Note: the PDK is modified. The flow below ran on IHP SG13G2 with a modified .lib file, in which the cells' delays, pin capacitances and power were randomly rescaled. The results are therefore not those of the original IHP SG13G2. The other PDK files (.lef, .gds, wire RC) are unchanged.

### config.mk
export PLATFORM = ihp-sg13g2
export DESIGN_NAME = multi_debounce
export DESIGN_NICKNAME = d
export VERILOG_FILES = /design/src/rtl/multi_debounce.sv
export SDC_FILE = /design/constraint.sdc
export NUM_CORES = 1
export LEC_CHECK = 0
export BUFFER_PORTS_ARGS = -buffer_cell sg13g2_buf_4
export CAP_MARGIN = 40
export CORE_MARGIN = 18
export CORE_UTILIZATION = 56
export DETAILED_ROUTE_END_ITERATION = 16
export GPL_TIMING_DRIVEN = 1
export HOLD_SLACK_MARGIN = 0.03
export LIB_FILES = /design/modified/sg13g2_stdcell_typ_1p20V_25C.lib
export PLACE_DENSITY = 0.79
export SLEW_MARGIN = 20
export SYNTH_ARGS = -nofsm -noshare
export SYNTH_HDL_FRONTEND = slang
export SYNTH_SLANG_ARGS = --single-unit
### constraint.sdc
create_clock -name clk -period 1.8 [get_ports clk]
set_input_delay 0.18 -clock clk [delete_from_list [all_inputs] [get_ports clk]]
set_output_delay 0.18 -clock clk [all_outputs]
set_load 0.05 [all_outputs]
### src/rtl/multi_debounce.sv
// multi_debounce: NCH independent button channels. Each channel synchronises
// its raw input, debounces it with a consecutive-difference counter, and
// produces edge pulses plus a long-press pulse and an optional auto-repeat
// pulse train while the button stays held.
module multi_debounce #(
   parameter int NCH          = 4,
   parameter int SYNC_STAGES  = 3,
   parameter int DEBOUNCE_CYC = 1000000,
   parameter int HOLD_CYC     = 50000000,
   parameter int REPEAT_CYC   = 10000000
) (
   input  logic           clk,
   input  logic           rst_n,
   input  logic [NCH-1:0] btn_in,
   output logic [NCH-1:0] btn_out,
   output logic [NCH-1:0] btn_posedge,
   output logic [NCH-1:0] btn_negedge,
   output logic [NCH-1:0] btn_long,
   output logic [NCH-1:0] btn_repeat
);

   // Debounce counter holds 0..DEBOUNCE_CYC-1.
   localparam int DW = $clog2(DEBOUNCE_CYC);
   // Hold counter holds 0..HOLD_CYC and saturates there.
   localparam int HW = $clog2(HOLD_CYC + 1);
   // Repeat counter holds 0..REPEAT_CYC-1; one bit when repeat is disabled.
   localparam int RW = (REPEAT_CYC > 1) ? $clog2(REPEAT_CYC) : 1;

   localparam logic [DW-1:0] DEB_LAST  = DW'(DEBOUNCE_CYC - 1);
   localparam logic [HW-1:0] HOLD_ONE  = HW'(1);
   localparam logic [HW-1:0] HOLD_PRE  = HW'(HOLD_CYC - 1);
   localparam logic [HW-1:0] HOLD_MAX  = HW'(HOLD_CYC);
   localparam logic [RW-1:0] REP_LAST  = RW'((REPEAT_CYC > 0) ? REPEAT_CYC - 1 : 0);

   genvar gi;
   generate
      for (gi = 0; gi < NCH; gi++) begin : g_ch
         logic [SYNC_STAGES-1:0] sync_q;
         logic                   s;
         logic [DW-1:0]          deb_q, deb_d;
         logic                   out_q, out_d;
         logic [HW-1:0]          hold_q, hold_d;
         logic [RW-1:0]          rep_q, rep_d;
         logic                   pos_q, pos_d;
         logic                   neg_q, neg_d;
         logic                   long_q, long_d;
         logic                   rpt_q, rpt_d;

         // Synchroniser chain: raw level shifts in at bit 0, s is the last stage.
         always_ff @(posedge clk or negedge rst_n) begin
            if (!rst_n) begin
               sync_q <= '0;
            end else begin
               sync_q <= {sync_q[SYNC_STAGES-2:0], btn_in[gi]};
            end
         end

         assign s = sync_q[SYNC_STAGES-1];

         // Debounce, hold and repeat next-state logic for this channel.
         always_comb begin
            deb_d  = '0;
            out_d  = out_q;
            hold_d = '0;
            rep_d  = '0;
            long_d = 1'b0;
            rpt_d  = 1'b0;

            // A difference must persist for DEBOUNCE_CYC sampled cycles;
            // any cycle of agreement restarts the count from zero.
            if (s != out_q) begin
               if (deb_q == DEB_LAST) begin
                  out_d = ~out_q;
               end else begin
                  deb_d = deb_q + 1'b1;
               end
            end

            pos_d = out_d & ~out_q;
            neg_d = ~out_d & out_q;

            // Hold/repeat only run while the debounced level stays high; a
            // falling output leaves them at zero, which also swallows any
            // long or repeat pulse due on that same cycle.
            if (out_d) begin
               if (!out_q) begin
                  // Press-accept cycle: counting starts at 1, never a long pulse here.
                  hold_d = HOLD_ONE;
               end else if (hold_q == HOLD_MAX) begin
                  hold_d = hold_q;
                  if (REPEAT_CYC > 0) begin
                     if (rep_q == REP_LAST) begin
                        rpt_d = 1'b1;
                     end else begin
                        rep_d = rep_q + 1'b1;
                     end
                  end
               end else begin
                  hold_d = hold_q + 1'b1;
                  long_d = (hold_q == HOLD_PRE);
               end
            end
         end

         // Channel state and registered pulse outputs.
         always_ff @(posedge clk or negedge rst_n) begin
            if (!rst_n) begin
               deb_q  <= '0;
               out_q  <= 1'b0;
               hold_q <= '0;
               rep_q  <= '0;
               pos_q  <= 1'b0;
               neg_q  <= 1'b0;
               long_q <= 1'b0;
               rpt_q  <= 1'b0;
            end else begin
               deb_q  <= deb_d;
               out_q  <= out_d;
               hold_q <= hold_d;
               rep_q  <= rep_d;
               pos_q  <= pos_d;
               neg_q  <= neg_d;
               long_q <= long_d;
               rpt_q  <= rpt_d;
            end
         end

         assign btn_out[gi]     = out_q;
         assign btn_posedge[gi] = pos_q;
         assign btn_negedge[gi] = neg_q;
         assign btn_long[gi]    = long_q;
         assign btn_repeat[gi]  = rpt_q;
      end
   endgenerate

endmodule

### ihp-sg13g2_excerpts/config.mk
# Some lines of ihp-sg13g2/config.mk
# The design's config.mk overrides what is set with ?=.
export DONT_USE_CELLS += \
sg13g2_lgcp_1 \
sg13g2_sighold \
sg13g2_slgcp_1 \
sg13g2_dfrbp_2
export IO_PLACER_V ?= Metal2
export IO_PLACER_H ?= Metal3
export CORE_MARGIN ?= 17.5
export PLACE_DENSITY ?= 0.65
export MIN_ROUTING_LAYER    ?= Metal2
export MAX_ROUTING_LAYER    ?= Metal5
### ihp-sg13g2_excerpts/tech.lef
# Some lines of ihp-sg13g2/lef/sg13g2_tech.lef
LAYER Metal2
  TYPE ROUTING ;
  DIRECTION VERTICAL ;
  PITCH 0.48 ;
  WIDTH 0.20 ;
END Metal2
LAYER Metal3
  TYPE ROUTING ;
  DIRECTION HORIZONTAL ;
  PITCH 0.42 ;
  WIDTH 0.20 ;
END Metal3
LAYER Metal4
  TYPE ROUTING ;
  DIRECTION VERTICAL ;
  PITCH 0.48 ;
  WIDTH 0.20 ;
END Metal4
LAYER Metal5
  TYPE ROUTING ;
  DIRECTION HORIZONTAL ;
  PITCH 0.42 ;
  WIDTH 0.20 ;
END Metal5
# Some lines of ihp-sg13g2/lef/sg13g2_stdcell.lef
SITE CoreSite
  CLASS CORE ;
  SIZE 0.48 BY 3.78 ;
END CoreSite
### ihp-sg13g2_excerpts/setRC.tcl
# Some lines of ihp-sg13g2/setRC.tcl
# kohm/um and pF/um, for estimates until the routed wires are extracted.
set_layer_rc -layer Metal2 -resistance 2.53519E-03 -capacitance 1.69121E-04
set_layer_rc -layer Metal3 -resistance 1.54329E-03 -capacitance 1.82832E-04
set_layer_rc -layer Metal4 -resistance 6.31424E-04 -capacitance 1.66454E-04
set_layer_rc -layer Metal5 -resistance 6.84051E-04 -capacitance 8.57431E-05
set_wire_rc -signal -resistance 2.07259E-03 -capacitance 1.73072E-04
set_wire_rc -clock -resistance 2.48603E-03 -capacitance 1.44812E-04
### ihp-sg13g2_excerpts/modified/cells.lib
/* Modified .lib (not the original IHP SG13G2 values) */
/* An excerpt, not the whole library; the values are the modified ones that the flow read. It holds,
   for a selection of cell families, the type with the most instances after synthesis (run 1). It
   also covers part of the worst setup path after synthesis (run 1). Delay tables are given for some
   arcs of that path, cut to the rows and columns near its slews and loads. Further tables are
   examples, with their first few index points only. Everything else is left out. */
/* /design/modified/sg13g2_stdcell_typ_1p20V_25C.lib (modified) */
library (sg13g2_stdcell_typ_1p20V_25C) {
  delay_model : table_lookup;
  capacitive_load_unit (1,pf);
  leakage_power_unit : "1pW";
  time_unit : "1ns";
  voltage_unit : "1V";
  nom_voltage : 1.2;
  power_lut_template (POWER_7x7ds1) {
    variable_1 : input_transition_time;
    variable_2 : total_output_net_capacitance;
  }
  lu_table_template (TIMING_DELAY_7x7ds1) {
    variable_1 : input_net_transition;
    variable_2 : total_output_net_capacitance;
  }
  power_lut_template (passive_POWER_7x1ds1) {
    variable_1 : input_transition_time;
  }
  cell (sg13g2_a21oi_1) {
    area : 9.072;
    cell_leakage_power : 232.388;
    pin (Y) {
      direction : "output";
      function : "!((A1*A2)+B1)";
      timing () {
        related_pin : "A1";
        timing_sense : negative_unate;
        timing_type : combinational;
        cell_rise (TIMING_DELAY_7x7ds1) {
          index_1 ("0.0186, 0.0966, 0.174");
          index_2 ("0.001, 0.0234");
          values ( \
            "0.0511321, 0.194786", \
            "0.0791861, 0.230167", \
            "0.0945429, 0.259913" \
          );
        }
      }
    }
    pin (A1) {
      direction : "input";
      capacitance : 0.00452088;
    }
    pin (A2) {
      direction : "input";
      capacitance : 0.00457424;
    }
    pin (B1) {
      direction : "input";
      capacitance : 0.00431743;
    }
  }
  cell (sg13g2_and2_1) {
    area : 9.072;
    cell_leakage_power : 194.03;
    pin (X) {
      direction : "output";
      function : "(A*B)";
    }
    pin (A) {
      direction : "input";
      capacitance : 0.00302565;
    }
    pin (B) {
      direction : "input";
      capacitance : 0.00301798;
    }
  }
  cell (sg13g2_and4_1) {
    area : 14.5152;
    pin (X) {
      direction : "output";
      function : "(A*B*C*D)";
      timing () {
        related_pin : "B";
        timing_sense : positive_unate;
        timing_type : combinational;
        cell_rise (TIMING_DELAY_7x7ds1) {
          index_1 ("0.0186, 0.0966, 0.174");
          index_2 ("0.001, 0.0234, 0.039");
          values ( \
            "0.195202, 0.322519, 0.391317", \
            "0.24028, 0.368034, 0.437554", \
            "0.276257, 0.406246, 0.476049" \
          );
        }
      }
    }
    pin (A) {
      direction : "input";
      capacitance : 0.00282003;
    }
    pin (B) {
      direction : "input";
      capacitance : 0.00296999;
    }
    pin (C) {
      direction : "input";
      capacitance : 0.00296452;
    }
    pin (D) {
      direction : "input";
      capacitance : 0.00297399;
    }
  }
  cell (sg13g2_buf_1) {
    area : 7.2576;
    cell_leakage_power : 183.126;
    pin (X) {
      direction : "output";
      function : "A";
    }
    pin (A) {
      direction : "input";
      capacitance : 0.00339508;
    }
  }
  cell (sg13g2_buf_16) {
    area : 45.36;
    pin (X) {
      direction : "output";
      function : "A";
      timing () {
        related_pin : "A";
        timing_sense : positive_unate;
        timing_type : combinational;
        cell_fall (TIMING_DELAY_7x7ds1) {
          index_1 ("0.0186, 0.0966, 0.174");
          index_2 ("0.001, 0.3744");
          values ( \
            "0.0713289, 0.146403", \
            "0.113177, 0.189713", \
            "0.140963, 0.219806" \
          );
        }
      }
    }
    pin (A) {
      direction : "input";
      capacitance : 0.0255748;
    }
  }
  cell (sg13g2_buf_8) {
    area : 23.5872;
    pin (X) {
      direction : "output";
      function : "A";
      timing () {
        related_pin : "A";
        timing_sense : positive_unate;
        timing_type : combinational;
        cell_fall (TIMING_DELAY_7x7ds1) {
          index_1 ("0.0186, 0.0966");
          index_2 ("0.001, 0.1872, 0.312");
          values ( \
            "0.0712361, 0.1453, 0.185661", \
            "0.113224, 0.188655, 0.229084" \
          );
        }
      }
    }
    pin (A) {
      direction : "input";
      capacitance : 0.0128487;
    }
  }
  cell (sg13g2_dfrbpq_1) {
    area : 48.9888;
    cell_leakage_power : 719.828;
    pin (Q) {
      direction : "output";
      function : "IQ";
      timing () {
        related_pin : "CLK";
        timing_sense : non_unate;
        timing_type : rising_edge;
        cell_rise (TIMING_DELAY_7x7ds1) {
          index_1 ("0.0186, 0.0966, 0.174");
          index_2 ("0.001, 0.0234");
          values ( \
            "0.243847, 0.345627", \
            "0.302457, 0.405135", \
            "0.342501, 0.44499" \
          );
        }
      }
    }
    pin (CLK) {
      direction : "input";
      capacitance : 0.0034344;
      internal_power () {
        rise_power (passive_POWER_7x1ds1) {
          index_1 ("0.0186, 0.0966");
          values ( \
            "0.0117096, 0.0113001" \
          );
        }
      }
    }
    pin (D) {
      direction : "input";
      capacitance : 0.00176033;
    }
    pin (RESET_B) {
      direction : "input";
      capacitance : 0.00630746;
    }
    ff (IQ,IQN) {
      clear : "RESET_B'";
      clocked_on : "CLK";
      next_state : "D";
    }
  }
  cell (sg13g2_inv_1) {
    area : 5.4432;
    cell_leakage_power : 135.457;
    pin (Y) {
      direction : "output";
      function : "!(A)";
      timing () {
        related_pin : "A";
        timing_sense : negative_unate;
        timing_type : combinational;
        cell_rise (TIMING_DELAY_7x7ds1) {
          index_1 ("0.0186, 0.0966, 0.174");
          index_2 ("0.001, 0.0234, 0.039");
          values ( \
            "0.027968, 0.11546, 0.174266", \
            "0.0541734, 0.173235, 0.234385", \
            "0.0672646, 0.219001, 0.287282" \
          );
        }
      }
    }
    pin (A) {
      direction : "input";
      capacitance : 0.00389973;
    }
  }
  cell (sg13g2_mux2_1) {
    area : 18.144;
    cell_leakage_power : 564.116;
    pin (X) {
      direction : "output";
      function : "(!S*A0)+(S*A1)";
      timing () {
        related_pin : "A0";
        timing_sense : positive_unate;
        timing_type : combinational;
        cell_rise (TIMING_DELAY_7x7ds1) {
          index_1 ("0.0186, 0.0966, 0.174");
          index_2 ("0.001, 0.0234, 0.039");
          values ( \
            "0.099536, 0.188509, 0.244435", \
            "0.144279, 0.233672, 0.289719", \
            "0.174726, 0.265244, 0.321472" \
          );
        }
      }
    }
    pin (A0) {
      direction : "input";
      capacitance : 0.00316983;
    }
    pin (A1) {
      direction : "input";
      capacitance : 0.00328846;
    }
    pin (S) {
      direction : "input";
      capacitance : 0.00575735;
    }
  }
  cell (sg13g2_nand2_2) {
    area : 10.8864;
    pin (Y) {
      direction : "output";
      function : "!(A*B)";
      timing () {
        related_pin : "B";
        timing_sense : negative_unate;
        timing_type : combinational;
        cell_fall (TIMING_DELAY_7x7ds1) {
          index_1 ("0.174, 0.3294");
          index_2 ("0.001, 0.0468");
          values ( \
            "0.0608246, 0.173465", \
            "0.0751964, 0.218011" \
          );
        }
      }
    }
    pin (A) {
      direction : "input";
      capacitance : 0.00592712;
    }
    pin (B) {
      direction : "input";
      capacitance : 0.00605592;
    }
  }
  cell (sg13g2_nand4_1) {
    area : 10.8864;
    cell_leakage_power : 203.289;
    pin (Y) {
      direction : "output";
      function : "!(A*B*C*D)";
    }
    pin (A) {
      direction : "input";
      capacitance : 0.00304329;
    }
    pin (B) {
      direction : "input";
      capacitance : 0.00319096;
    }
    pin (C) {
      direction : "input";
      capacitance : 0.00321081;
    }
    pin (D) {
      direction : "input";
      capacitance : 0.0031793;
    }
  }
  cell (sg13g2_nor2_1) {
    area : 7.2576;
    cell_leakage_power : 160.872;
    pin (Y) {
      direction : "output";
      function : "!(A+B)";
      timing () {
        related_pin : "A";
        timing_sense : negative_unate;
        timing_type : combinational;
        cell_rise (TIMING_DELAY_7x7ds1) {
          index_1 ("0.0186, 0.0966");
          index_2 ("0.001, 0.0234");
          values ( \
            "0.0608245, 0.25073", \
            "0.0951354, 0.295858" \
          );
        }
      }
      internal_power () {
        related_pin : "B";
        rise_power (POWER_7x7ds1) {
          index_1 ("0.0186, 0.0966, 0.174");
          index_2 ("0.001, 0.0234");
          values ( \
            "0.00268379, 0.00318576", \
            "0.00258356, 0.00288144", \
            "0.0027687, 0.00285486" \
          );
        }
      }
    }
    pin (A) {
      direction : "input";
      capacitance : 0.00301027;
    }
    pin (B) {
      direction : "input";
      capacitance : 0.00288987;
    }
  }
  cell (sg13g2_nor4_2) {
    area : 21.7728;
    pin (Y) {
      direction : "output";
      function : "!(A+B+C+D)";
      timing () {
        related_pin : "A";
        timing_sense : negative_unate;
        timing_type : combinational;
        cell_rise (TIMING_DELAY_7x7ds1) {
          index_1 ("0.0966, 0.174, 0.3294");
          index_2 ("0.001, 0.0468");
          values ( \
            "0.198157, 0.597574", \
            "0.222305, 0.625898", \
            "0.255109, 0.675662" \
          );
        }
      }
    }
    pin (A) {
      direction : "input";
      capacitance : 0.00570129;
    }
    pin (B) {
      direction : "input";
      capacitance : 0.00565999;
    }
    pin (C) {
      direction : "input";
      capacitance : 0.00561534;
    }
    pin (D) {
      direction : "input";
      capacitance : 0.00547863;
    }
  }
  cell (sg13g2_o21ai_1) {
    area : 9.072;
    cell_leakage_power : 268.477;
    pin (Y) {
      direction : "output";
      function : "!((A1+A2)*B1)";
      timing () {
        related_pin : "A1";
        timing_sense : negative_unate;
        timing_type : combinational;
        cell_rise (TIMING_DELAY_7x7ds1) {
          index_1 ("0.0186, 0.0966, 0.174");
          index_2 ("0.001, 0.0234, 0.039");
          values ( \
            "0.0688467, 0.230336, 0.340914", \
            "0.0982087, 0.263713, 0.374582", \
            "0.117301, 0.292278, 0.403553" \
          );
        }
      }
    }
    pin (A1) {
      direction : "input";
      capacitance : 0.00360756;
    }
    pin (A2) {
      direction : "input";
      capacitance : 0.00357444;
    }
    pin (B1) {
      direction : "input";
      capacitance : 0.0034343;
    }
  }
  cell (sg13g2_or3_1) {
    area : 12.7008;
    cell_leakage_power : 276.765;
    pin (X) {
      direction : "output";
      function : "(A+B+C)";
      timing () {
        related_pin : "A";
        timing_sense : positive_unate;
        timing_type : combinational;
        cell_rise (TIMING_DELAY_7x7ds1) {
          index_1 ("0.0186, 0.0966, 0.174");
          index_2 ("0.001, 0.0234");
          values ( \
            "0.0826322, 0.169212", \
            "0.134966, 0.222051", \
            "0.170546, 0.259028" \
          );
        }
      }
    }
    pin (A) {
      direction : "input";
      capacitance : 0.00334656;
    }
    pin (B) {
      direction : "input";
      capacitance : 0.00326064;
    }
    pin (C) {
      direction : "input";
      capacitance : 0.00309997;
    }
  }
  cell (sg13g2_xor2_1) {
    area : 14.5152;
    cell_leakage_power : 232.869;
    pin (X) {
      direction : "output";
      function : "(A^B)";
      timing () {
        related_pin : "A";
        timing_sense : non_unate;
        timing_type : combinational;
        cell_rise (TIMING_DELAY_7x7ds1) {
          index_1 ("0.0186, 0.0966, 0.174");
          index_2 ("0.001, 0.0234");
          values ( \
            "0.0522663, 0.169694", \
            "0.0777322, 0.199153", \
            "0.0933165, 0.223951" \
          );
        }
      }
      internal_power () {
        related_pin : "B";
        rise_power (POWER_7x7ds1) {
          index_1 ("0.0186, 0.0966");
          index_2 ("0.001, 0.0234, 0.039");
          values ( \
            "0.00808949, 0.00761283, 0.00736641", \
            "0.00729617, 0.00723297, 0.00707375" \
          );
        }
      }
    }
    pin (A) {
      direction : "input";
      capacitance : 0.00827319;
    }
    pin (B) {
      direction : "input";
      capacitance : 0.00739528;
    }
  }
}
Results with the modified .lib:
---- Cells and area after synthesis (run 1), for the excerpt's cell types ----
cells by type
  library cell                   number  area of all instances (um^2)
  dfrbpq_1                       312     15284.5
  nor2_1                         311     2257.1
  xor2_1                         152     2206.3
  nand4_1                        109     1186.6
  inv_1                          49      266.7
  buf_1                          47      341.1
  and2_1                         28      254.0
  and4_1                         21      304.8
  nor4_2                         12      261.3
  or3_1                          9       114.3
  a21oi_1                        7       63.5
  buf_8                          4       94.3
  mux2_1                         4       72.6
  o21ai_1                        4       36.3
  buf_16                         1       45.4
  nand2_2                        1       10.9
  types not in the excerpt (18)  472     5013.1
  total                          1543    27812.9

---- Worst setup path after synthesis (run 1), arc by arc ----
OpenSTA, ideal clock, no wires.
start of the path
  kind .................................... flip-flop to flip-flop
  clock arrival at the launching flip-flop .. 0.0000 ns
arc by arc
  library cell  timing arc  edge in and out  input slew (ns)  load (pF)  cell delay (ns)
  dfrbpq_1      CLK -> Q    rise -> rise     0.0000           0.0180     0.3068
  and4_1        B -> X      rise -> rise     0.1284           0.0040     0.2723
  buf_2         A -> X      rise -> rise     0.0684           0.0161     0.1167
  nand4_1       C -> Y      rise -> fall     0.0520           0.0088     0.1311
  nor4_2        A -> Y      fall -> rise     0.1187           0.0142     0.3208
  nand2_2       B -> Y      rise -> fall     0.2697           0.0126     0.1030
  buf_8         A -> X      fall -> fall     0.0672           0.0464     0.1157
  buf_16        A -> X      fall -> fall     0.0386           0.0520     0.0924
  nor2_1        A -> Y      fall -> rise     0.0297           0.0018     0.0721
end of the path
  arrival ................................. 1.5309 ns
  data required time ...................... 1.5977 ns
  path slack .............................. 0.0668 ns

Results with the modified .lib:
==> metrics.yaml, run 1 <==
sta:
  worst_pin_slew_ns: 0.4952
  fmax_mhz: 569.1
  setup_violations: 0
  min_period_ns: 1.757
  layout_setup_ws_ns: 0.04279
  max_slew_margin_pct: 80.25
  hold_violations: 0
  finalMaxSlewViolations: 0
  fin_skew_ns: 0.01099
  period_share_pct: 97.62
  drv_fanout: 0
  rsz0062_at_grt: "true"
logic_synthesis:
  synth.top_cell.area_share_pct: 54.95
  synthSimpleGateAreaFrac_pct: 26.52
  ys_seq_elements: 312
  synth_comb_area_leader: "simple AND/OR/NAND/NOR gates"
  netlist_area_um2: 27810
  synthCells: 1543
  synth_compound_area_share_pct: 0.5347
  syn_area_per_cell_um2: 18.03
  yosys-top-cells-count: "dfrbpq_1, nor2_1, xor2_1"
  synth_xor_area_share_pct: 13.73
  ys_warn_count: 1
  yosysMostFrequentCell: "dfrbpq_1"
  synthFlopType: "dfrbpq_1"
  synth.area.top_cells: "dfrbpq_1, nor2_1, xor2_1"
  ys_types: 34
  synth.net_count: 1549
  synth.yosys.seq_area_share_pct: 54.95
  yosys.area.top_type: "dfrbpq_1"
  synthMuxAreaShare_pct: 0.2609
pwr:
  ir_drop_mv: 8.556
  powerDensity_nw_per_um2: 486.6
  power.leakage_nw: 2560
  p_total_mw: 15.54
placed_design:
  dp_hpwl_um: 29760
  port_buffers: 25
  routabilityCongestion: 0.4660
  pre_cts_slack_ns: -0.03626
detailed_routing:
  first_iter_violations: 573
  avgRoutedWirePerCell_um: 22.80
  drt_wl_total_um: 41130
  antenna_left: 0
  routed_via_density: 6.227
  drtPass1Iterations: 4
  drc: 0
  vias: 11230
critical_path:
  crit_required_ns: 2.01
  critPathSlowestCell: "dfrbpq_2"
  critical_path_peak_fanout: 6
  rr_endpoint: "g_ch[2].rep_q[16]"
  cp_cell_sequence: "and4_1 -> nand4_1 -> nor4_2 -> buf_1 -> nand2_2 -> buf_4 -> nor2_1"
  ff2ff_path_depth: 7
  crit_arrival_ns: 1.96
  worst-path-stages: 7
  endpoint: "g_ch[2].rep_q[16]"
  reg2reg_from: "g_ch[2].hold_q[14]"
  crit_buf_inv: 2
  critPathKind: "register to register"
  crit_path_end_kind: "register"
  reg2reg_slack_ns: 0.04
  critPathMaxStageDelay_ns: 0.30
  cpLargestDelayFamily: "simple AND/OR/NAND/NOR gates"
  startpoint_type: "register"
  startpoint: "g_ch[2].hold_q[14]"
final_layout:
  syn2layout_area_growth_pct: 14.85
  register_area_um2: 15320
  fin_nets: 1811
  drive_gt1_share_pct: 12.36
  multi_input_area_um2: 11680
  fillers: 2221
  insertedDiodeCount: 0
die:
  die_h_um: 258.9
  rows: 58
  ios: 26
  initial_utilization_pct: 57.08
  die_w_um: 258.9
  dieArea_um2: 67010
  n_tap_cell: 0
  core_um2: 48720
global_route:
  grt_pass1_vias: 11280
  grt_overflow: 0
  grt_pass1_wl_um: 68050
  grt.total_usage_pct: 8.020
  grt_max_degree: 9
  antenna_found_initial: 0
worst_hold_path:
  hold_path_class: "primary input to asynchronous set/reset pin"
run_status:
  outcome: "finished clean"
clock_tree:
  max-clock-path-buffers: 3
  clkTransAtPathRegs_ns: 0.03
  clock-sinks: 312
  cts_made_buffers: 48
  cts_tree: "done"
  insertion_delay_ns: 0.41
  root_buffer: "buf_8"
  cts_max_level: 3
job:
  max_cap_viol_count: 0
[stage by stage]
| step | hold slack, ns | area, µm² | setup TNS (ns) | utilization, % | cells |
|---|---|---|---|---|---|
| 2_1_floorplan | 0.2303 | 27810 | 0 | - | 1543 |
| 3_3_place_gp | 0.2943 | 29110 | 0 | 59.75 | 1712 |
| 3_5_place_dp | 0.2958 | 29110 | -0.04983 | 59.75 | 1712 |
| 4_1_cts | 0.2116 | 31250 | 0 | 64.14 | 1766 |
| 5_1_grt | 0.2073 | 31940 | -1.503 | 65.56 | 1804 |
| 6_report | 0.2298 | 31940 | 0 | 65.56 | 1804 |
[sequential cells by signal, indices dropped and copies added (netlist names)]
name / count
g_ch.deb_q: 80
g_ch.hold_q: 104
g_ch.long_q: 4
g_ch.neg_q: 4
g_ch.out_q: 4
g_ch.pos_q: 4
g_ch.rep_q: 96
g_ch.rpt_q: 4
g_ch.sync_q: 12
[worst min path at each step]
stage                            startpoint           endpoint  slack, ns  cells past startpoint
after floorplan                   btn_in[0]  g_ch[0].sync_q[0]       0.23                      0
after global placement    g_ch[1].sync_q[0]  g_ch[1].sync_q[1]       0.29                      0
after detailed placement  g_ch[1].sync_q[0]  g_ch[1].sync_q[1]       0.30                      0
after CTS                             rst_n   g_ch[0].rep_q[7]       0.21                      2
after global routing                  rst_n   g_ch[0].rep_q[7]       0.21                      2
final                                 rst_n   g_ch[0].rep_q[7]       0.23                      2
[cell type report]
type | count | share of cell area (%)
multi-input cells | 1098 | 36.56
clock buffers | 49 | 6.345
inverters | 49 | 0.8407
flip-flops and latches | 312 | 47.96
repair buffers | 296 | 8.293
[cell usage in the layout, fill, tap and decap left out]
cell / count
nor2_1: 293
dfrbpq_1: 293
buf_1: 209
xor2_1: 152
xnor2_1: 111
nand4_1: 109
nand2_1: 102
nand3_1: 86
inv_1: 48
buf_16: 41
buf_2: 41
buf_4: 35
nor2_2: 29
nor4_1: 29
nor4_2: 28
and2_1: 27
nor3_1: 26
dfrbpq_2: 19
and4_1: 18
buf_8: 15
and3_1: 11
nor2b_1: 9
or3_1: 9
nand2b_1: 8
or2_1: 7
a21oi_1: 7
nor3_2: 6
or4_1: 6
nand3b_1: 5
mux2_1: 4
nand2_2: 4
o21ai_1: 4
dlygate4sd3_1: 4
and4_2: 3
a22oi_1: 2
inv_2: 1
and2_2: 1
a21o_1: 1
a221oi_1: 1
[kinds of logic after synthesis]
| family | count (synthesis) |
|---|---|
| compound gates | 15 |
| flops | 312 |
| xor+xnor | 263 |
| simple gates | 816 |
| buf+inv | 133 |
| mux | 4 |
[per-layer routing]
metal	track usage, %	routed length [µm]	up-vias
Metal1	-	-	5953
Metal4	0.1354	1129	2
Metal3	11.74	16200	250
Metal2	21.18	23800	5029
Metal5	0	2	-
[worst reg2reg max path: stages, from the launching register on]
cell	delay (ns)
dfrbpq_2	0.30
and4_1	0.30
nand4_1	0.17
nor4_2	0.29
buf_1	0.16
nand2_2	0.09
buf_4	0.14
nor2_1	0.10
[where the power goes]
group	total, mW	internal, mW	switching [mW]
logic	0.212	0.0532	0.158
registers	9.98	9.96	0.0152
clock network	5.35	2.97	2.38
total	15.5	13.0	2.56
[what timing repair did]
action | in CTS | in global routing
resized for setup | 6 | 87
setup buffers | 1 | 38
endpoints found under the hold margin | 4 | 0
cloned | 0 | 0
hold buffers | 4 | 0
pin swaps | 5 | 42
setup endpoints to repair | 19 | 144
Note: power is estimated with default switching activity, not from simulation.
==> run 2: changes to the inputs <==
--- a/config.mk
+++ b/config.mk
@@ -5,9 +5,9 @@
 export SDC_FILE = /design/constraint.sdc
 export NUM_CORES = 1
 export LEC_CHECK = 0
-export BUFFER_PORTS_ARGS = -buffer_cell sg13g2_buf_4
+export BUFFER_PORTS_ARGS = -buffer_cell sg13g2_buf_2
 export CAP_MARGIN = 40
-export CORE_MARGIN = 18
+export CORE_MARGIN = 22
 export CORE_UTILIZATION = 56
 export DETAILED_ROUTE_END_ITERATION = 16
 export GPL_TIMING_DRIVEN = 1
Results with the modified .lib:
==> run 2 against run 1 <==
The flow now finishes with violations (negative setup slack). Global-route usage shrank 0.58 points. Maximum frequency shrank 2.6%. Count of clock-buffer cells in the layout is the same. Via count grew 0.49%. Sequential power is essentially flat. Non-clock buffer count grew 16. First-iteration DRC count shrank 0.35%. Final cell count grew 0.89%. Critical endpoint is now g_ch[0].rep_q[9]. Highest routed layer unchanged.
==> metrics.yaml, run 2 (same netlist as run 1, synthesis figures left out) <==
die:
  dieArea_um2: 71210  # +6.3%
  core_um2: 48830  # +0.22%
  initial_utilization_pct: 56.96  # -0.12 points
  rows: 58  # unchanged
  n_tap_cell: 0  # unchanged
  die_h_um: 266.9  # +3.1%
  die_w_um: 266.9  # +3.1%
  ios: 26  # unchanged
final_layout:
  largest_register_ffs: 104  # unchanged
  syn2layout_area_growth_pct: 14.93  # about the same
  finalInstanceArea_um2: 31970  # about the same
  top_regs: "g_ch.hold_q (104), g_ch.rep_q (96), g_ch.deb_q (80)"
  final_util_pct: 65.47  # -0.093 points
  final_common_cell: "dfrbpq_1"
  insertedDiodeCount: 0  # unchanged
  fin_nets: 1827  # +0.88%
  drive_gt1_share_pct: 11.70  # -0.66 points
  final_cell_mix: "dfrbpq_1, nor2_1, buf_1, xor2_1, xnor2_1"
  fillers: 2239  # +0.81%
  fin_cells: 1820  # +0.89%
  regMostFlops: "g_ch.hold_q"
pwr:
  powerDensity_nw_per_um2: 485.6  # -0.19%
  power.leakage_nw: 2562  # about the same
  ir_drop_mv: 7.738  # -9.6%
job:
  max_cap_viol_count: 0  # unchanged
sta:
  min_period_ns: 1.804  # +0.04633 ns
  max_slew_margin_pct: 81.55  # +1.3 points
  finalSetupTns_ns: -0.003694  # -0.003694 ns
  hold_violations: 0  # unchanged
  worst_pin_slew_ns: 0.4627  # -0.03249 ns
  layout_setup_ws_ns: -0.003537  # -0.04633 ns
  finalMaxSlewViolations: 0  # unchanged
  drv_fanout: 0  # unchanged
  timing.hold.ws_ns: 0.2635  # +0.03373 ns
  period_share_pct: 100.2  # +2.6 points
  fin_skew_ns: 0.008473  # -0.002515 ns
  setup_violations: 2  # +2
  rsz0062_at_grt: "true"
  fmax_mhz: 554.5  # -2.6%
detailed_routing:
  antenna_left: 0  # unchanged
  metal3WireLength_um: 16120  # -0.49%
  wl_metal2_um: 24180  # +1.6%
  drc: 0  # unchanged
  avgRoutedWirePerCell_um: 22.77  # -0.15%
  drt_wl_total_um: 41440  # +0.74%
  routed_via_density: 6.203  # -0.39%
  metal4_wirelength_um: 1111  # -1.6%
  vias: 11290  # +0.49%
  drtPass1Iterations: 4  # unchanged
  first_iter_violations: 571  # -0.35%
run_status:
  violations: "negative setup slack"
  outcome: "finished, violations left"
clock_tree:
  root_buffer: "buf_8"
  cts_tree: "done"
  clkTransAtPathRegs_ns: 0.03  # about the same
  insertion_delay_ns: 0.41  # about the same
  clock-sinks: 312  # unchanged
  cts_made_buffers: 48  # unchanged
  cts_max_level: 3  # unchanged
  max-clock-path-buffers: 3  # unchanged
critical_path:
  startpoint: "g_ch[0].hold_q[22]"
  crit_arrival_ns: 2.02  # +0.06 ns
  reg2reg_from: "g_ch[0].hold_q[22]"
  crit_buf_inv: 2  # unchanged
  worst-path-stages: 7  # unchanged
  critical_path_peak_fanout: 8  # +2
  cpLargestDelayFamily: "simple AND/OR/NAND/NOR gates"
  cpMostUsedCell: "nand3_1"
  critPathMaxStageDelay_ns: 0.34  # +0.04 ns
  critPathSlowestCell: "nor4_2"
  cp_cell_sequence: "nand3_1 -> or4_1 -> nor4_2 -> buf_1 -> nand3_1 -> buf_8 -> nor2_2"
  critPathKind: "register to register"
  crit_required_ns: 2.01  # about the same
  ff2ff_path_depth: 7  # unchanged
  crit_path_end_kind: "register"
  startpoint_type: "register"
global_route:
  grt_pass1_vias: 11410  # +1.2%
  grt_overflow: 0  # unchanged
  grt_max_degree: 9  # unchanged
  antenna_found_initial: 0  # unchanged
  grt_pass1_wl_um: 68140  # +0.14%
  grt.total_usage_pct: 7.435  # -0.58 points
placed_design:
  routabilityCongestion: 0.4792  # +2.8%
  placed_cells: 1724  # +0.70%
  port_buffers: 25  # unchanged
  placed_cell_area_um2: 29160  # +0.14%
  dp_hpwl_um: 29440  # -1.1%
worst_hold_path:
  hold_path_class: "primary input to asynchronous set/reset pin"
==> run 2: where the power goes <==
part           internal (mW)  switching [mW]
combinational         0.0568           0.155
clock                   2.97            2.36
sequential              9.96          0.0147
total                   13.0            2.53
==> run 2: worst paths after layout <==
path,end,slack [ns]
min in group clk,g_ch[0].sync_q[2],0.31
worst max-delay path,g_ch[0].rep_q[9],-0.004
worst max register to register,g_ch[0].rep_q[9],-0.004
worst min register to register,g_ch[0].sync_q[2],0.31
max in group asynchronous,g_ch[2].deb_q[12],0.94
worst min-delay path,g_ch[1].hold_q[20],0.26
==> run 2: per-layer routing <==
| metal | global-route usage [%] | part of all wire, % | up-vias |
|---|---|---|---|
| Metal4 | 0.04825 | 2.7 | 4 |
| Metal5 | 0 | 0.056 | - |
| Metal1 | - | - | 5996 |
| Metal3 | 10.67 | 39 | 214 |
| Metal2 | 20.06 | 58 | 5075 |
==> run 2: cell type report <==
| class | count | area (µm²) | area share (%) |
|---|---|---|---|
| sequential | 312 | 15300 | 47.86 |
| inverter | 49 | 266.7 | 0.8344 |
| multi-input combinational | 1098 | 11660 | 36.48 |
| timing repair buffer | 312 | 2713 | 8.486 |
| clock buffer | 49 | 2027 | 6.340 |
==> run 2: timing repair <==
item	4_1_cts	5_1_grt
pin swaps	10	57
hold buffers	4	0
endpoints found under the setup margin	69	191
gates resized for setup	13	67
setup buffers	7	37
endpoints found under the hold margin	4	0
==> run 2: through the flow <==
stage / power, mW / setup WS, ns
5_1_grt: 15.85 / -0.1257
6_report: 15.52 / -0.003537
4_1_cts: 15.59 / -0.02532
3_3_place_gp: 10.28 / -0.001285
3_5_place_dp: 10.29 / -0.1188
2_1_floorplan: 10.12 / 0.06677
==> run 3: changes to the inputs <==
--- a/config.mk
+++ b/config.mk
@@ -5,15 +5,15 @@
 export SDC_FILE = /design/constraint.sdc
 export NUM_CORES = 1
 export LEC_CHECK = 0
-export BUFFER_PORTS_ARGS = -buffer_cell sg13g2_buf_2
 export CAP_MARGIN = 40
 export CORE_MARGIN = 22
 export CORE_UTILIZATION = 56
 export DETAILED_ROUTE_END_ITERATION = 16
+export DONT_BUFFER_PORTS = 1
 export GPL_TIMING_DRIVEN = 1
 export HOLD_SLACK_MARGIN = 0.03
 export LIB_FILES = /design/modified/sg13g2_stdcell_typ_1p20V_25C.lib
-export PLACE_DENSITY = 0.79
+export PLACE_DENSITY = 0.78
 export SLEW_MARGIN = 20
 export SYNTH_ARGS = -nofsm -noshare
 export SYNTH_HDL_FRONTEND = slang
Results with the modified .lib:
==> run 3 against run 2 <==
The run ends with negative hold slack unresolved. Via count decreased by 3.7%. Sequential power hardly changed. Cell area decreased by 2.3%. Global-route usage is 0.39 points lower. Final cell count shrank 5.2%. Sequential share of layout area up 1.2 points. Die area stayed put. Clock power about the same. Register-to-register slack barely moved. Routed wire length fell by 4.5%. Largest power group unchanged. Flip-flop and latch count unchanged. Count of clock-buffer cells in the layout is the same. Critical path type unchanged.
==> metrics.yaml, run 3 (same netlist as run 1, synthesis figures left out) <==
run_status:
  outcome: "finished, violations left"
  violations: "negative hold slack"
sta:
  fin_skew_ns: 0.009421  # +0.0009479 ns
  hold_violations: 2  # +2
  finalSetupTns_ns: 0  # +0.003694 ns
  finalMaxSlewViolations: 0  # unchanged
  fmax_mhz: 558.9  # +0.80%
  min_period_ns: 1.789  # -0.01438 ns
  max_slew_margin_pct: 79.68  # -1.9 points
  layout_setup_ws_ns: 0.01084  # +0.01438 ns
  rsz0062_at_grt: "true"
  timing.hold.ws_ns: -0.03848  # -0.3020 ns
  drv_fanout: 0  # unchanged
  worst_pin_slew_ns: 0.5095  # +0.04683 ns
  period_share_pct: 99.40  # -0.80 points
  setup_violations: 0  # -2
detailed_routing:
  antenna_left: 0  # unchanged
  wl_metal2_um: 22620  # -6.5%
  routed_via_density: 6.297  # +1.5%
  vias: 10870  # -3.7%
  drt_wl_total_um: 39570  # -4.5%
  drtPass1Iterations: 5  # +1
  metal3WireLength_um: 16260  # +0.86%
  first_iter_violations: 530  # -7.2%
  metal4_wirelength_um: 691  # -38%
  avgRoutedWirePerCell_um: 22.92  # +0.69%
  drc: 0  # unchanged
global_route:
  grt_max_degree: 313  # +304
  grt_pass1_wl_um: 65030  # -4.6%
  grt_pass1_vias: 11050  # -3.2%
  grt.total_usage_pct: 7.045  # -0.39 points
  grt_overflow: 0  # unchanged
  antenna_found_initial: 0  # unchanged
die:
  rows: 58  # unchanged
  n_tap_cell: 0  # unchanged
  core_um2: 48830  # unchanged
  dieArea_um2: 71210  # unchanged
  die_h_um: 266.9  # unchanged
  die_w_um: 266.9  # unchanged
  ios: 26  # unchanged
  initial_utilization_pct: 56.96  # unchanged
final_layout:
  register_area_um2: 15310  # about the same
  top_regs: "g_ch.hold_q (104), g_ch.rep_q (96), g_ch.deb_q (80)"
  largest_register_ffs: 104  # unchanged
  fillers: 2266  # +1.2%
  final_util_pct: 63.94  # -1.5 points
  insertedDiodeCount: 0  # unchanged
  fin_cells: 1726  # -5.2%
  final_common_cell: "dfrbpq_1"
  regMostFlops: "g_ch.hold_q"
  syn2layout_area_growth_pct: 12.26
  drive_gt1_share_pct: 11.65  # -0.058 points
  multi_input_area_um2: 11790  # +1.1%
  finalInstanceArea_um2: 31220  # -2.3%
  final_cell_mix: "dfrbpq_1, nor2_1, buf_1, xor2_1, xnor2_1"
  fin_nets: 1733  # -5.1%
clock_tree:
  cts_tree: "done"
  root_buffer: "buf_8"
  cts_max_level: 3  # unchanged
  max-clock-path-buffers: 3  # unchanged
  insertion_delay_ns: 0.41  # about the same
  clkTransAtPathRegs_ns: 0.03  # about the same
  clock-sinks: 312  # unchanged
  cts_made_buffers: 48  # unchanged
critical_path:
  startpoint: "g_ch[0].hold_q[23]"
  crit_arrival_ns: 2.01  # about the same
  critical_path_peak_fanout: 5  # -3
  critPathKind: "register to register"
  crit_path_end_kind: "register"
  startpoint_type: "register"
  ff2ff_path_depth: 7  # unchanged
  reg2reg_from: "g_ch[0].hold_q[23]"
  crit_required_ns: 2.02  # about the same
placed_design:
  dp_hpwl_um: 25770  # -12%
  placed_cells: 1636  # -5.1%
  routabilityCongestion: 0.4822  # +0.63%
  pre_cts_slack_ns: -0.07874  # +0.04006 ns
  placed_cell_area_um2: 28300  # -2.9%
  port_buffers: 0  # -100%
pwr:
  powerDensity_nw_per_um2: 493.2  # +1.6%
  ir_drop_mv: 9.231  # +19%
  power.leakage_nw: 2657  # +3.7%
  p_total_mw: 15.40  # -0.81%
job:
  max_cap_viol_count: 0  # unchanged
worst_hold_path:
  hold_path_class: "primary input to asynchronous set/reset pin"
==> run 3: area by class of cell <==
type                    count  share of cell area (%)
flip-flops and latches    312                   49.05
multi-input cells        1098                   37.76
clock buffers              49                   6.491
repair buffers            218                   5.846
inverters                  49                  0.8601
==> run 3: worst max-delay path: stages, from the launching register on <==
cell,delay (ns)
dfrbpq_2,0.29
nand3_1,0.16
or4_1,0.36
nor4_2,0.24
buf_1,0.16
nand2_2,0.14
buf_2,0.16
nor2_1,0.09
==> run 3: what timing repair did <==
item | CTS | global route
hold buffers | 4 | 0
endpoints found under the setup margin | 63 | 198
hold endpoints to repair | 4 | 0
resized for setup | 11 | 95
pin swaps | 8 | 61
setup buffers | 4 | 34
==> run 3: path summary, 6_finish.rpt <==
kind	to	slack, ns
worst min-delay path	g_ch[2].hold_q[23]	-0.04
worst max-delay path	g_ch[0].rep_q[21]	0.01
min in group clk	g_ch[0].sync_q[0]	0.23
worst max register to register	g_ch[0].rep_q[21]	0.01
worst min register to register	g_ch[1].sync_q[2]	0.31
max in group asynchronous	g_ch[3].deb_q[13]	1.36
==> run 3: where the power goes <==
group | internal, mW | switching, mW
combinational | 0.0239 | 0.0371
clock | 2.97 | 2.39
sequential | 9.96 | 0.0164
==> run 3: per-layer routing <==
layer / up-vias / global-route usage, % / part of all wire [%]
Metal1: 5787 / - / -
Metal2: 4922 / 18.36 / 57
Metal3: 159 / 10.64 / 41
Metal4: 0 / 0.02412 / 1.7
Metal5: - / 0 / 0
